<file path="src/rtl/axis_rate_limiter_if.sv">
// rtl/axis_rate_limiter_if.sv - AXI4-Stream bundle used on both sides of the rate limiter
//
// Signals: tdata/tstrb/tuser/tvalid/tlast flow master -> slave, tready flows slave -> master.
// Modports: master (drives the beat, samples tready), slave (samples the beat, drives tready).
interface axis_rate_limiter_if #(
    parameter int DATA_WIDTH = 256,
    parameter int USER_WIDTH = 128
);
    logic [DATA_WIDTH-1:0]   tdata;
    logic [DATA_WIDTH/8-1:0] tstrb;
    logic [USER_WIDTH-1:0]   tuser;
    logic                    tvalid;
    logic                    tready;
    logic                    tlast;

    modport master (
        output tdata,
        output tstrb,
        output tuser,
        output tvalid,
        output tlast,
        input  tready
    );

    modport slave (
        input  tdata,
        input  tstrb,
        input  tuser,
        input  tvalid,
        input  tlast,
        output tready
    );
endinterface

</file>
<file path="src/rtl/axis_rate_limiter.sv">
// rtl/axis_rate_limiter.sv - token-bucket egress shaper admitting whole AXI4-Stream packets
//
// Ports:
//   axi_aclk, axi_aresetn      clock, asynchronous active-low reset
//   s_axis (slave modport)     upstream stream; tready is gated at packet boundaries
//   m_axis (master modport)    downstream stream; data/strb/user/last pass straight through
//   cfg_enable                 1 = shaping active, 0 = transparent (bucket held at ceiling)
//   cfg_rate                   refill per cycle in 1/256 byte
//   cfg_burst                  bucket ceiling in bytes (ceiling = cfg_burst << 8)
//   stat_clear                 synchronous clear of both statistics counters
//   stat_pkts                  count of tlast transfers
//   stat_throttle              count of cycles with upstream tvalid while the gate is closed
module axis_rate_limiter #(
    parameter int C_AXIS_DATA_WIDTH  = 256,
    parameter int C_AXIS_TUSER_WIDTH = 128,
    parameter int BUCKET_WIDTH       = 32
) (
    input  logic                axi_aclk,
    input  logic                axi_aresetn,
    axis_rate_limiter_if.slave  s_axis,
    axis_rate_limiter_if.master m_axis,
    input  logic                cfg_enable,
    input  logic [15:0]         cfg_rate,
    input  logic [15:0]         cfg_burst,
    input  logic                stat_clear,
    output logic [31:0]         stat_pkts,
    output logic [31:0]         stat_throttle
);
    localparam int STRB_WIDTH = C_AXIS_DATA_WIDTH / 8;
    localparam int CNT_WIDTH  = $clog2(STRB_WIDTH + 1);
    // One extra bit so refill and debit can never wrap before clamping.
    localparam int WIDE       = BUCKET_WIDTH + 1;

    localparam logic signed [WIDE-1:0] BUCKET_MIN = {2'b11, {(BUCKET_WIDTH-1){1'b0}}};
    localparam logic signed [WIDE-1:0] BUCKET_MAX = {2'b00, {(BUCKET_WIDTH-1){1'b1}}};

    logic signed [BUCKET_WIDTH-1:0] bucket;
    logic signed [BUCKET_WIDTH-1:0] bucket_next;
    logic                           in_pkt;
    logic                           gate;
    logic                           fire;
    logic [CNT_WIDTH-1:0]           strb_count;
    logic signed [WIDE-1:0]         ceiling;
    logic signed [WIDE-1:0]         refill;
    logic signed [WIDE-1:0]         sum;
    logic signed [WIDE-1:0]         sat;
    logic signed [WIDE-1:0]         debit;
    logic signed [WIDE-1:0]         diff;

    // Pin a widened value into the bucket's range; used for both the
    // debit floor and for ceilings that would not fit a narrow bucket.
    function automatic logic signed [BUCKET_WIDTH-1:0] clamp_bucket(input logic signed [WIDE-1:0] v);
        logic signed [WIDE-1:0] c;
        if (v < BUCKET_MIN) begin
            c = BUCKET_MIN;
        end else if (v > BUCKET_MAX) begin
            c = BUCKET_MAX;
        end else begin
            c = v;
        end
        return c[BUCKET_WIDTH-1:0];
    endfunction

    // Admission depends only on state and upstream tvalid, never on
    // m_axis.tready, so downstream ready cannot loop back into tvalid.
    assign gate = ~cfg_enable | in_pkt | ~bucket[BUCKET_WIDTH-1];

    assign m_axis.tdata  = s_axis.tdata;
    assign m_axis.tstrb  = s_axis.tstrb;
    assign m_axis.tuser  = s_axis.tuser;
    assign m_axis.tlast  = s_axis.tlast;
    assign m_axis.tvalid = s_axis.tvalid & gate;
    assign s_axis.tready = m_axis.tready & gate;

    assign fire = s_axis.tvalid & s_axis.tready;

    always_comb begin
        strb_count = '0;
        for (int i = 0; i < STRB_WIDTH; i++) begin
            strb_count = strb_count + CNT_WIDTH'(s_axis.tstrb[i]);
        end
    end

    always_comb begin
        ceiling     = $signed({{(WIDE-24){1'b0}}, cfg_burst, 8'd0});
        refill      = $signed({{(WIDE-16){1'b0}}, cfg_rate});
        sum         = $signed({bucket[BUCKET_WIDTH-1], bucket}) + refill;
        sat         = (sum > ceiling) ? ceiling : sum;
        debit       = '0;
        if (fire) begin
            debit = $signed({{(WIDE-CNT_WIDTH-8){1'b0}}, strb_count, 8'd0});
        end
        diff        = sat - debit;
        bucket_next = cfg_enable ? clamp_bucket(diff) : clamp_bucket(ceiling);
    end

    // in_pkt keeps the gate open for the rest of an admitted packet, which
    // is what lets a packet run the bucket into debt without being split.
    always_ff @(posedge axi_aclk or negedge axi_aresetn) begin
        if (!axi_aresetn) begin
            bucket <= '0;
            in_pkt <= 1'b0;
        end else begin
            bucket <= bucket_next;
            if (fire) begin
                in_pkt <= ~s_axis.tlast;
            end
        end
    end

    always_ff @(posedge axi_aclk or negedge axi_aresetn) begin
        if (!axi_aresetn) begin
            stat_pkts     <= '0;
            stat_throttle <= '0;
        end else if (stat_clear) begin
            stat_pkts     <= '0;
            stat_throttle <= '0;
        end else begin
            if (fire && s_axis.tlast) begin
                stat_pkts <= stat_pkts + 32'd1;
            end
            if (s_axis.tvalid && !gate) begin
                stat_throttle <= stat_throttle + 32'd1;
            end
        end
    end
endmodule
</file>
<file path="src/flat_wrapper.sv">
// flat-port wrapper written by rule: the top's interface ports become plain ports
module axis_rate_limiter_flat 
#(
    parameter int C_AXIS_DATA_WIDTH  = 256,
    parameter int C_AXIS_TUSER_WIDTH = 128,
    parameter int BUCKET_WIDTH       = 32
)
  (axi_aclk, axi_aresetn, cfg_enable, cfg_rate, cfg_burst, stat_clear, stat_pkts, stat_throttle, s_axis_tdata, s_axis_tstrb, s_axis_tuser, s_axis_tvalid, s_axis_tlast, s_axis_tready, m_axis_tdata, m_axis_tstrb, m_axis_tuser, m_axis_tvalid, m_axis_tlast, m_axis_tready);
  axis_rate_limiter_if s_axis_i ();
  axis_rate_limiter_if m_axis_i ();
  input  logic axi_aclk;
  input  logic axi_aresetn;
  input  logic cfg_enable;
  input  logic [15:0] cfg_rate;
  input  logic [15:0] cfg_burst;
  input  logic stat_clear;
  output logic [31:0] stat_pkts;
  output logic [31:0] stat_throttle;
  input wire logic [$bits(s_axis_i.tdata)-1:0] s_axis_tdata;
  input wire logic [$bits(s_axis_i.tstrb)-1:0] s_axis_tstrb;
  input wire logic [$bits(s_axis_i.tuser)-1:0] s_axis_tuser;
  input wire logic [$bits(s_axis_i.tvalid)-1:0] s_axis_tvalid;
  input wire logic [$bits(s_axis_i.tlast)-1:0] s_axis_tlast;
  output wire logic [$bits(s_axis_i.tready)-1:0] s_axis_tready;
  output wire logic [$bits(m_axis_i.tdata)-1:0] m_axis_tdata;
  output wire logic [$bits(m_axis_i.tstrb)-1:0] m_axis_tstrb;
  output wire logic [$bits(m_axis_i.tuser)-1:0] m_axis_tuser;
  output wire logic [$bits(m_axis_i.tvalid)-1:0] m_axis_tvalid;
  output wire logic [$bits(m_axis_i.tlast)-1:0] m_axis_tlast;
  input wire logic [$bits(m_axis_i.tready)-1:0] m_axis_tready;
  assign s_axis_i.tdata = s_axis_tdata;
  assign s_axis_i.tstrb = s_axis_tstrb;
  assign s_axis_i.tuser = s_axis_tuser;
  assign s_axis_i.tvalid = s_axis_tvalid;
  assign s_axis_i.tlast = s_axis_tlast;
  assign s_axis_tready = s_axis_i.tready;
  assign m_axis_tdata = m_axis_i.tdata;
  assign m_axis_tstrb = m_axis_i.tstrb;
  assign m_axis_tuser = m_axis_i.tuser;
  assign m_axis_tvalid = m_axis_i.tvalid;
  assign m_axis_tlast = m_axis_i.tlast;
  assign m_axis_i.tready = m_axis_tready;
  axis_rate_limiter #(.C_AXIS_DATA_WIDTH(C_AXIS_DATA_WIDTH), .C_AXIS_TUSER_WIDTH(C_AXIS_TUSER_WIDTH), .BUCKET_WIDTH(BUCKET_WIDTH)) u_core (.axi_aclk(axi_aclk), .axi_aresetn(axi_aresetn), .s_axis(s_axis_i), .m_axis(m_axis_i), .cfg_enable(cfg_enable), .cfg_rate(cfg_rate), .cfg_burst(cfg_burst), .stat_clear(stat_clear), .stat_pkts(stat_pkts), .stat_throttle(stat_throttle));
endmodule
</file>
<file path="config.mk">
export PLATFORM = asap7
export DESIGN_NAME = axis_rate_limiter_flat
export DESIGN_NICKNAME = d
export VERILOG_FILES = /design/src/rtl/axis_rate_limiter_if.sv /design/src/rtl/axis_rate_limiter.sv /design/src/flat_wrapper.sv
export SDC_FILE = /design/constraint.sdc
export NUM_CORES = 1
export LEC_CHECK = 0
export BUFFER_PORTS_ARGS = -buffer_cell BUFx2_ASAP7_75t_R
export CAP_MARGIN = 20
export CORE_AREA = 0.8 0.8 31.7 31.9
export CORNER = TC
export DETAILED_ROUTE_END_ITERATION = 8
export DIE_AREA = 0 0 32.5 32.7
export HOLD_SLACK_MARGIN = 5.0
export PLACE_DENSITY_LB_ADDON = 0.15
export SETUP_SLACK_MARGIN = 40.0
export SLEW_MARGIN = 5
export SYNTH_ARGS = -nofsm -noshare
export SYNTH_HDL_FRONTEND = slang
export SYNTH_SLANG_ARGS = --single-unit
</file>
<file path="constraint.sdc">
# times in ps, capacitances in fF
create_clock -name axi_aclk -period 880 [get_ports axi_aclk]
set_input_delay 88 -clock axi_aclk [delete_from_list [all_inputs] [get_ports axi_aclk]]
set_output_delay 88 -clock axi_aclk [all_outputs]
set_load 5 [all_outputs]
</file>
Word level (Yosys, flattened, before mapping)
Index checks and enable logic that the tools add are counted.

word-level totals
  register bits after elaboration = 97
  word-level logic and storage cells = 64

operators by class
  $lt $le $gt $ge = 3
  muxes and demuxes = 9
  bitwise gates (word level) = 8
  reduce and logical (&&, ||, !) cells = 5
  add/subtract/negate cells = 35

operators with widths
  kind                                                                                number
  32-bit 2-to-1 mux                                                                   7
  6-bit by 1-bit adder with 6-bit output                                              30
  32-bit by 1-bit adder with 32-bit output (second input constant)                    2
  32-bit by 17-bit adder with 33-bit output                                           1
  33-bit by 25-bit greater-than comparator with 1-bit output                          1
  33-bit by 32-bit greater-than comparator with 1-bit output (second input constant)  1
  33-bit by 32-bit < comparator with 1-bit output (second input constant)             1
  33-bit 2-to-1 mux                                                                   1
  33-bit by 15-bit subtractor with 33-bit output                                      1
  14-bit 2-to-1 mux                                                                   1
  2-bit nonzero test                                                                  2
  1-bit AND                                                                           3
  1-bit NOT                                                                           3
  1-bit by 1-bit adder with 2-bit output                                              1
  1-bit logical AND                                                                   2
  1-bit OR                                                                            2
  1-bit zero test                                                                     1

Longest topological paths before layout
Gate-level depths: netlist (run 1).

  depth after elaboration = 37
  gate-level depth with buffers = 29
  depth with buffers taken out = 28

Worst setup path before layout (run 1)
Ideal clock, no wire load.

  path type = input port to flip-flop
  start = input s_axis_tstrb[1]
  end = register u_core.bucket[25]
  slack = -96.3 ps
  path buffers = 1
  arrival = 957.5 ps
  stages on the path = 28
  cell sequence = XNOR2x2 -> FAx1 -> INVx1 -> FAx1 -> INVx1 -> FAx1 -> INVx1 -> FAx1 -> INVx1 -> FAx1 -> FAx1 -> INVx1 -> FAx1 -> FAx1 -> INVx1 -> MAJx2 -> AO21x1 -> OR3x1 -> NAND2x1 -> AO21x1 -> INVx1 -> AND3x1 -> OR4x1 -> AO21x1 -> NOR3x2 -> OA31x2 -> BUFx3 -> OA21x2

on the way
  word-level cells in the longest chain between the ends = 37

ends and longest elaborated chain
  element                                                     line                      source
  start, declared                                             flat_wrapper.sv:20        input wire logic [$bits(s_axis_i.tstrb)-1:0] s_axis_tstrb;
  1-bit by 1-bit adder with 2-bit output *                    axis_rate_limiter.sv:80   strb_count = strb_count + CNT_WIDTH'(s_axis.tstrb[i]);
  6-bit by 1-bit adder with 6-bit output * (30 in a row)      axis_rate_limiter.sv:80
  14-bit 2-to-1 mux *                                         axis_rate_limiter.sv:90   if (fire) begin
  33-bit by 15-bit subtractor with 33-bit output *            axis_rate_limiter.sv:93   diff = sat - debit;
  33-bit by 32-bit greater-than comparator with 1-bit output  axis_rate_limiter.sv:56   end else if (v > BUCKET_MAX) begin
  32-bit 2-to-1 mux                                           axis_rate_limiter.sv:56
  32-bit 2-to-1 mux *                                         axis_rate_limiter.sv:54   if (v < BUCKET_MIN) begin
  32-bit 2-to-1 mux *                                         axis_rate_limiter.sv:94   bucket_next = cfg_enable ? clamp_bucket(diff) : clamp_bucket(ceiling);
  named net u_core.bucket_next[25]                            axis_rate_limiter.sv:38   logic signed [BUCKET_WIDTH-1:0] bucket_next;
  end signal, assigned                                        axis_rate_limiter.sv:104  bucket <= bucket_next;
  end, declared                                               axis_rate_limiter.sv:37   logic signed [BUCKET_WIDTH-1:0] bucket;

The timed path passes the listed nets; every way through them passes the cells marked *.
A chain may end at the register's enable or synchronous reset.

Worst setup path in the final report (run 1)
  start = input s_axis_tstrb[0]
  end = register u_core.bucket[8]

The elaborated chain is that of the path after synthesis.

==> impl_results.md, run 1 <==
- Die X: 32.5 µm
- Maximum fanout along the worst path: 8
- Most Frequent Cell on Critical Path: FAx1
- Synth Flop Type: DFFASRHQNx1
- Fin util: 17.3%
- Initial Utilization: 17.0%
- Leak pwr: 126 nW
- Tmin final: 951 ps
- Antenna Nets Post-Route: 0
- Total design power: 1.14 mW
- Slew Limit Fails: 0
- Synthesized area per cell: 0.111 µm²
- Crit-path max cell delay: 65 ps
- Commonest non-fill, non-tap cells in the layout: 164 x INVx1, 163 x BUFx2, 97 x DFFASRHQNx1, 97 x TIEHIx1, 80 x AND3x1
- Final setup violation count: 32
- Root buffer cell: BUFx8
- Sequential area share after synthesis: 22.6%
- CP Launch Type: input pin
- Vias post-DR: 11500
- Distinct cells, synth: 52
- Post-synthesis simple-gate area fraction: 24.4%
- Port Buf Inserts: 169
- Final Cycle Share: 108%
- Main area contributors after synthesis: DFFASRHQNx1 23%, BUFx2 19%, XNOR2x2 6.1%
- Final hold viol count: 0
- Max-Cap Viols: 0
- Final WL: 4.77 mm
- DIE AREA: 1060 µm²
- Critical path endpoint category: flip-flop
- First-pass GRT wire length: 6.68 mm
- CTS tree: done
- XOR/XNOR share of the synthesized area: 8.51%
- Clock tree buffer depth: 2
- Largest net degree at the start of global routing: 65
- CTS Buf Count: 9
- Setup WS pre-CTS: -174 ps
- DP HPWL: 3.89 mm
- Worst-path clk slew: 23 ps
- CP required: 922 ps
- H-tree depth reported by CTS: 3
- Site row count: 115
- Gate Count Post-Synth: 1462
- Adder-Cell Fraction of Synth Area: 4.35%
- WP data arrival: 992 ps
- RSZ-0062 raised after global routing: true
- Async set-reset flop share out of synthesis: 100%
- Warnings from Yosys: 1
- Setup CP Type: in -> reg
- Pwr per Cell Area: 6900 nW/µm²
- Chip height: 32.7 µm
- Vias per cell: 6.94
- Pre-antenna DRT Iters: 4
- P&R area growth vs syn: 1.83%
- Largest family of logic cells by synthesized area: buffers and inverters
- Slowest cell on the critical path: FAx1
- Via count of the first global-routing pass: 10400
- Io pins: 938
- Max Freq: 1050 MHz
- Core Footprint: 959 µm²
- Number of clock sinks: 97
- DRC viols: 0
- Overflow after GRT: 0
- Placer Congestion: 0.547
- N_diodes: 0
- Setup Skew: 4.95 ps
- Least-Margin Pin Slew: 234 ps
- Seq cells post-synth: 97
- Worst-skew pair later-pin latency: 60 ps
- Failing checks: negative setup slack
- Peak VDD IR: 0.00220 V
- Max_slew headroom: 26.8%
- HP Class: in -> async
- Final #Nets: 1846
- Share of Yosys cell area claimed by the top area cell type: 22.6%
- Final setup margin: -70.6 ps
- Synth area leader: DFFASRHQNx1
- Gr usage total: 5.18%
- Outcome: finished, violations left
- Post-synthesis compound-gate area fraction: 15.4%
- Share of cells above drive strength 1: 40.8%
- Iteration-0 DRC Markers: 146
- Most common cell after layout, fill and taps aside: INVx1
- WL/cell: 2.88 µm
- Post-Syn Area: 163 µm²
-- state kept, by name (all words and copies together) (netlist names) --
| signal | count |
|---|---|
| u_core.stat_throttle | 32 |
| u_core.in_pkt | 1 |
| u_core.bucket | 32 |
| u_core.stat_pkts | 32 |
-- per-layer routing --
metal  vias up  global-route usage [%]  wire length [µm]
M7           -                       0                 1
M6          12                    2.17               188
M5         268                    1.31               276
M4         568                    2.52               456
M3         563                    8.65              1870
M2        6079                    11.9              1970
M1        4016                       -                 -
-- final timing paths --
check / start / end / slack, ps / cells after the start
max: s_axis_tstrb[0] / u_core.bucket[8] / -71 / 30
min: axi_aresetn / u_core.stat_throttle[25] / 44 / 1
max reg2reg: u_core.bucket[0] / u_core.bucket[8] / 30 / 22
min reg2reg: u_core.in_pkt / u_core.in_pkt / 72 / 2
max in group asynchronous: axi_aresetn / u_core.bucket[5] / 668 / 2
min in group axi_aclk: cfg_burst[2] / u_core.bucket[10] / 52 / 2
-- area by class of cell --
type,instances,area (µm²)
tap,288,8.40
inverter,171,7.58
clock inverter,7,1.98
sequential,97,36.8
clock buffer,9,1.57
timing repair buffer,236,19.3
tie,97,4.24
fill,4100,793
multi-input combinational,752,86.0
-- power breakdown --
group | switching [mW] | internal [mW]
Sequential | 0.0202 | 0.106
Clock | 0.0636 | 0.0431
Combinational | 0.468 | 0.443
Total | 0.552 | 0.592
-- through the flow --
step | instance area (µm²) | instances | setup TNS, ps | hold WS [ps]
after floorplan | 167 | 1558 | -2727 | 66.8
after CTS | 165 | 1657 | -2616 | 48.5
final | 166 | 1657 | -1928 | 44.4
after global placement | 161 | 1638 | -4893 | 73.5
after detailed placement | 161 | 1638 | -5241 | 73.4
after global routing | 166 | 1657 | -3984 | 44.3
-- critical path: cells and delay by family --
kind | cells | cell delay [ps]
fa+ha+maj | 9 | 411
compound gates | 6 | 168
buf+inv | 9 | 162
simple gates | 5 | 122
xor+xnor | 1 | 36
-- repair_timing --
| item | CTS | global route |
|---|---|---|
| endpoints found under the hold margin | 0 | 0 |
| gates cloned | 1 | 0 |
| hold buffers | 0 | 0 |
| setup endpoints to repair | 32 | 32 |
| resized for setup | 14 | 10 |
| setup buffers | 2 | 0 |
| pin swaps | 28 | 15 |
-- Yosys cell counts (all sizes together), types with 8 or more instances --
cell and number:
INV 171, NAND3 8, FA 27, OAI21 28, AND3 81, OR2 50, AND4 10, AO21 49
AOI211 9, MAJ 12, OR4 24, AO22 11, NAND2 78, OR3 48, XOR2 20, NOR3 8
OA211 22, OA21 28, AND2 63, BUF 442, OR5 12, NOR2 36, DFFASRHQN 97, AOI21 12
AO32 8, XNOR2 66
-- logic make-up (layout without fill, tap and decap cells) --
family | Yosys count | count (layout)
AOI/OAI and AO/OA | 201 | 202
xor gates and xnor gates | 86 | 86
adders and majority gates | 39 | 39
buffers and inverters | 613 | 423
DFF | 97 | 97
other | 1 | 97
and+or+nand+nor | 425 | 425
Note: power is estimated with default switching activity, not from simulation.
==> run 2: changes to the inputs <==
--- a/config.mk
+++ b/config.mk
@@ -7,10 +7,10 @@
 export LEC_CHECK = 0
 export BUFFER_PORTS_ARGS = -buffer_cell BUFx2_ASAP7_75t_R
 export CAP_MARGIN = 20
-export CORE_AREA = 0.8 0.8 31.7 31.9
+export CORE_AREA = 0.8 0.8 31.5 31.7
 export CORNER = TC
 export DETAILED_ROUTE_END_ITERATION = 8
-export DIE_AREA = 0 0 32.5 32.7
+export DIE_AREA = 0 0 32.3 32.5
 export HOLD_SLACK_MARGIN = 5.0
 export PLACE_DENSITY_LB_ADDON = 0.15
 export SETUP_SLACK_MARGIN = 40.0
@@ -18,3 +18,4 @@
 export SYNTH_ARGS = -nofsm -noshare
 export SYNTH_HDL_FRONTEND = slang
 export SYNTH_SLANG_ARGS = --single-unit
+export TNS_END_PERCENT = 10
==> run 2 against run 1 <==
The run still ends with negative setup slack unresolved. Via count is 0.40% lower. Flip-flop and latch count is the same. First-iteration DRC count grew 60%. Highest routed layer is now M6.
==> impl_results.md, run 2 (synthesis gave the netlist of run 1 again) <==
- Max-Cap Viols: 0 (unchanged)
- Fillers: 4042 (-1.4%)
- Share of cells above drive strength 1: 40.3% (-0.48 points)
- R2R depth: 22 (unchanged)
- Final #Nets: 1840 (-0.33%)
- Tmin final: 947 ps (-3.64 ps)
- Failing checks: negative setup slack
- DP HPWL: 3.87 mm (-0.61%)
- Biggest regs: u_core.bucket (32), u_core.stat_pkts (32), u_core.stat_throttle (32)
- H-tree depth reported by CTS: 3 (unchanged)
- Most Frequent Cell on Critical Path: FAx1
- Final Cycle Share: 108% (-0.41 points)
- Clock power share: 8.9% (-0.4 points)
- WP data arrival: 987 ps (-6 ps)
- Pre-antenna DRT Iters: 4 (unchanged)
- Setup WS pre-CTS: -161 ps (+12.6 ps)
- First-pass GRT wire length: 6.68 mm (about the same)
- CTS Buf Count: 9 (unchanged)
- Logic gate share of total power: 79.6% (about the same)
- Clock tree buffer depth: 2 (unchanged)
- Delay-heaviest family, CP: adder cells
- Reg area: 36.8 µm² (unchanged)
- Overflow after GRT: 0 (unchanged)
- Site row count: 114 (-0.87%)
- Placer Congestion: 0.521 (-4.7%)
- CP required: 920 ps (-2 ps)
- Max_slew headroom: 39.4% (+13 points)
- Crit path depth: 30 (unchanged)
- Initial Utilization: 17.3% (+0.27 points)
- Worst-skew pair later-pin latency: 61 ps (about the same)
- Maximum fanout along the worst path: 7 (-1)
- Worst-path clk slew: 24 ps (about the same)
- Iteration-0 DRC Markers: 233 (+60%)
- DIE AREA: 1050 µm² (-1.2%)
- WP buf/inv: 9 (unchanged)
- Port Buf Inserts: 169 (unchanged)
- RSZ-0062 raised after global routing: true
- Net Sw Frac: 47.6% (-0.66 points)
- Critical path endpoint category: flip-flop
- Core Footprint: 944 µm² (-1.6%)
- HP Class: in -> async
- Final WL: 4.71 mm (-1.3%)
- Slew Limit Fails: 0 (unchanged)
- DRC viols: 0 (unchanged)
- Outcome: finished, violations left
- Gr usage total: 5.22% (+0.042 points)
- Net Switching: 531 µW (-3.8%)
- Vias per cell: 6.95 (about the same)
- Vias post-DR: 11500 (-0.40%)
- CTS tree: done
- Final setup margin: -67.0 ps (+3.64 ps)
- Setup CP Type: in -> reg
- WL/cell: 2.86 µm (-0.80%)
- Crit-path max cell delay: 67 ps (about the same)
- Leak pwr: 124 nW (-1.8%)
- Max Freq: 1060 MHz (+0.38%)
- Seq pwr share: 11.5% (+0.5 points)
- Pwr per Cell Area: 6790 nW/µm² (-1.6%)
- Multi-input gate area: 85.8 µm² (-0.22%)
- DR WL M3: 1.90 mm (+1.1%)
- CP Launch Type: input pin
- P&R area growth vs syn: 0.886%
- Peak VDD IR: 0.00212 V (-3.6%)
- Pint: 585 µW (-1.2%)
- Antenna Nets Post-Route: 0 (unchanged)
- Hold buffers post-CTS: 0 (unchanged)
- Die X: 32.3 µm (-0.62%)
- Io pins: 938 (unchanged)
- Via count of the first global-routing pass: 10700 (+2.3%)
- Least-Margin Pin Slew: 194 ps (-40.4 ps)
- Final setup violation count: 32 (unchanged)
- Slowest cell on the critical path: FAx1
- Commonest non-fill, non-tap cells in the layout: 167 x BUFx2, 166 x INVx1, 97 x DFFASRHQNx1, 97 x TIEHIx1, 80 x AND3x1
- WL M2: 1.94 mm (-1.6%)
- N_diodes: 0 (unchanged)
- Most common cell after layout, fill and taps aside: BUFx2
- Chip height: 32.5 µm (-0.61%)
- TNS Setup: -1863 ps (+64.4 ps)
- M4 wire len: 497 µm (+9.0%)
- Number of clock sinks: 97 (unchanged)
- Root buffer cell: BUFx8
- Setup Skew: 5.90 ps (+0.949 ps)
- Largest net degree at the start of global routing: 65 (unchanged)
- Final hold viol count: 0 (unchanged)
## run 2: worst reg2reg max path: stages, from the launching register on
cell and delay, ps:
DFFASRHQNx1 66, INVx1 19, NAND2x1 14, FAx1 34, MAJx2 40, OA211x2 32
AOI211x1 29, OR4x2 58, AO21x2 37, XNOR2x2 34, AND5x1 49, AND4x1 46
AND3x1 37, AOI211x1 26, BUFx10 47, BUFx3 51, OR2x2 32, AO22x1 35
NOR2x1 15, OA211x2 43, AND3x1 41, XNOR2x2 26, AND2x2 19
## run 2: area by class of cell
type	count	share of cell area [%]
Clock buffer	11	1.11
Clock inverter	5	0.719
Inverter	171	4.60
Multi-Input combinational cell	751	52.2
Sequential cell	97	22.4
Tap cell	286	5.08
Tie cell	97	2.58
Timing Repair Buffer	231	11.3
## run 2: per-stage QoR
stage               std cells  hold slack (ps)  area (µm²)  total power [mW]  utilization [%]
floorplan                1558             66.8         167             0.933                -
global placement         1631             73.8         161              1.02             17.0
detailed placement       1631             73.9         161              1.02             17.0
CTS                      1649             51.5         164              1.13             17.4
global route             1649             48.9         164              1.17             17.4
finish                   1649             47.9         164              1.12             17.4
## run 2: routing by layer
metal / vias up / share of wire (%) / GRT usage [%]
M2: 6086 / 41 / 12.0
M1: 4001 / - / -
M5: 248 / 5.5 / 1.43
M4: 577 / 11 / 2.75
M7: - / 0 / 0
M3: 548 / 40 / 8.82
M6: 0 / 2.4 / 1.57
## run 2: repair_timing
action | 4_1_cts | 5_1_grt
endpoints found under the setup margin | 32 | 32
gates cloned | 0 | 0
gates resized for setup | 13 | 0
pin swaps | 30 | 8
setup buffers | 2 | 0
## run 2: worst paths after layout
| kind | from | end | slack (ps) |
|---|---|---|---|
| max | s_axis_tstrb[0] | u_core.bucket[0] | -67 |
| min | axi_aresetn | u_core.stat_throttle[16] | 48 |
| max reg2reg | u_core.bucket[0] | u_core.bucket[28] | 34 |
| min reg2reg | u_core.in_pkt | u_core.in_pkt | 73 |
| max in group asynchronous | axi_aresetn | u_core.bucket[5] | 662 |
| min in group axi_aclk | cfg_burst[2] | u_core.bucket[10] | 54 |
## run 2: power groups by stage
stage	clock, mW	combinational [mW]	sequential, mW
finish	0.0994	0.888	0.129
global route	0.108	0.934	0.130
CTS	0.103	0.897	0.129
detailed placement	0	0.891	0.132
global placement	0	0.893	0.132
floorplan	0	0.807	0.125
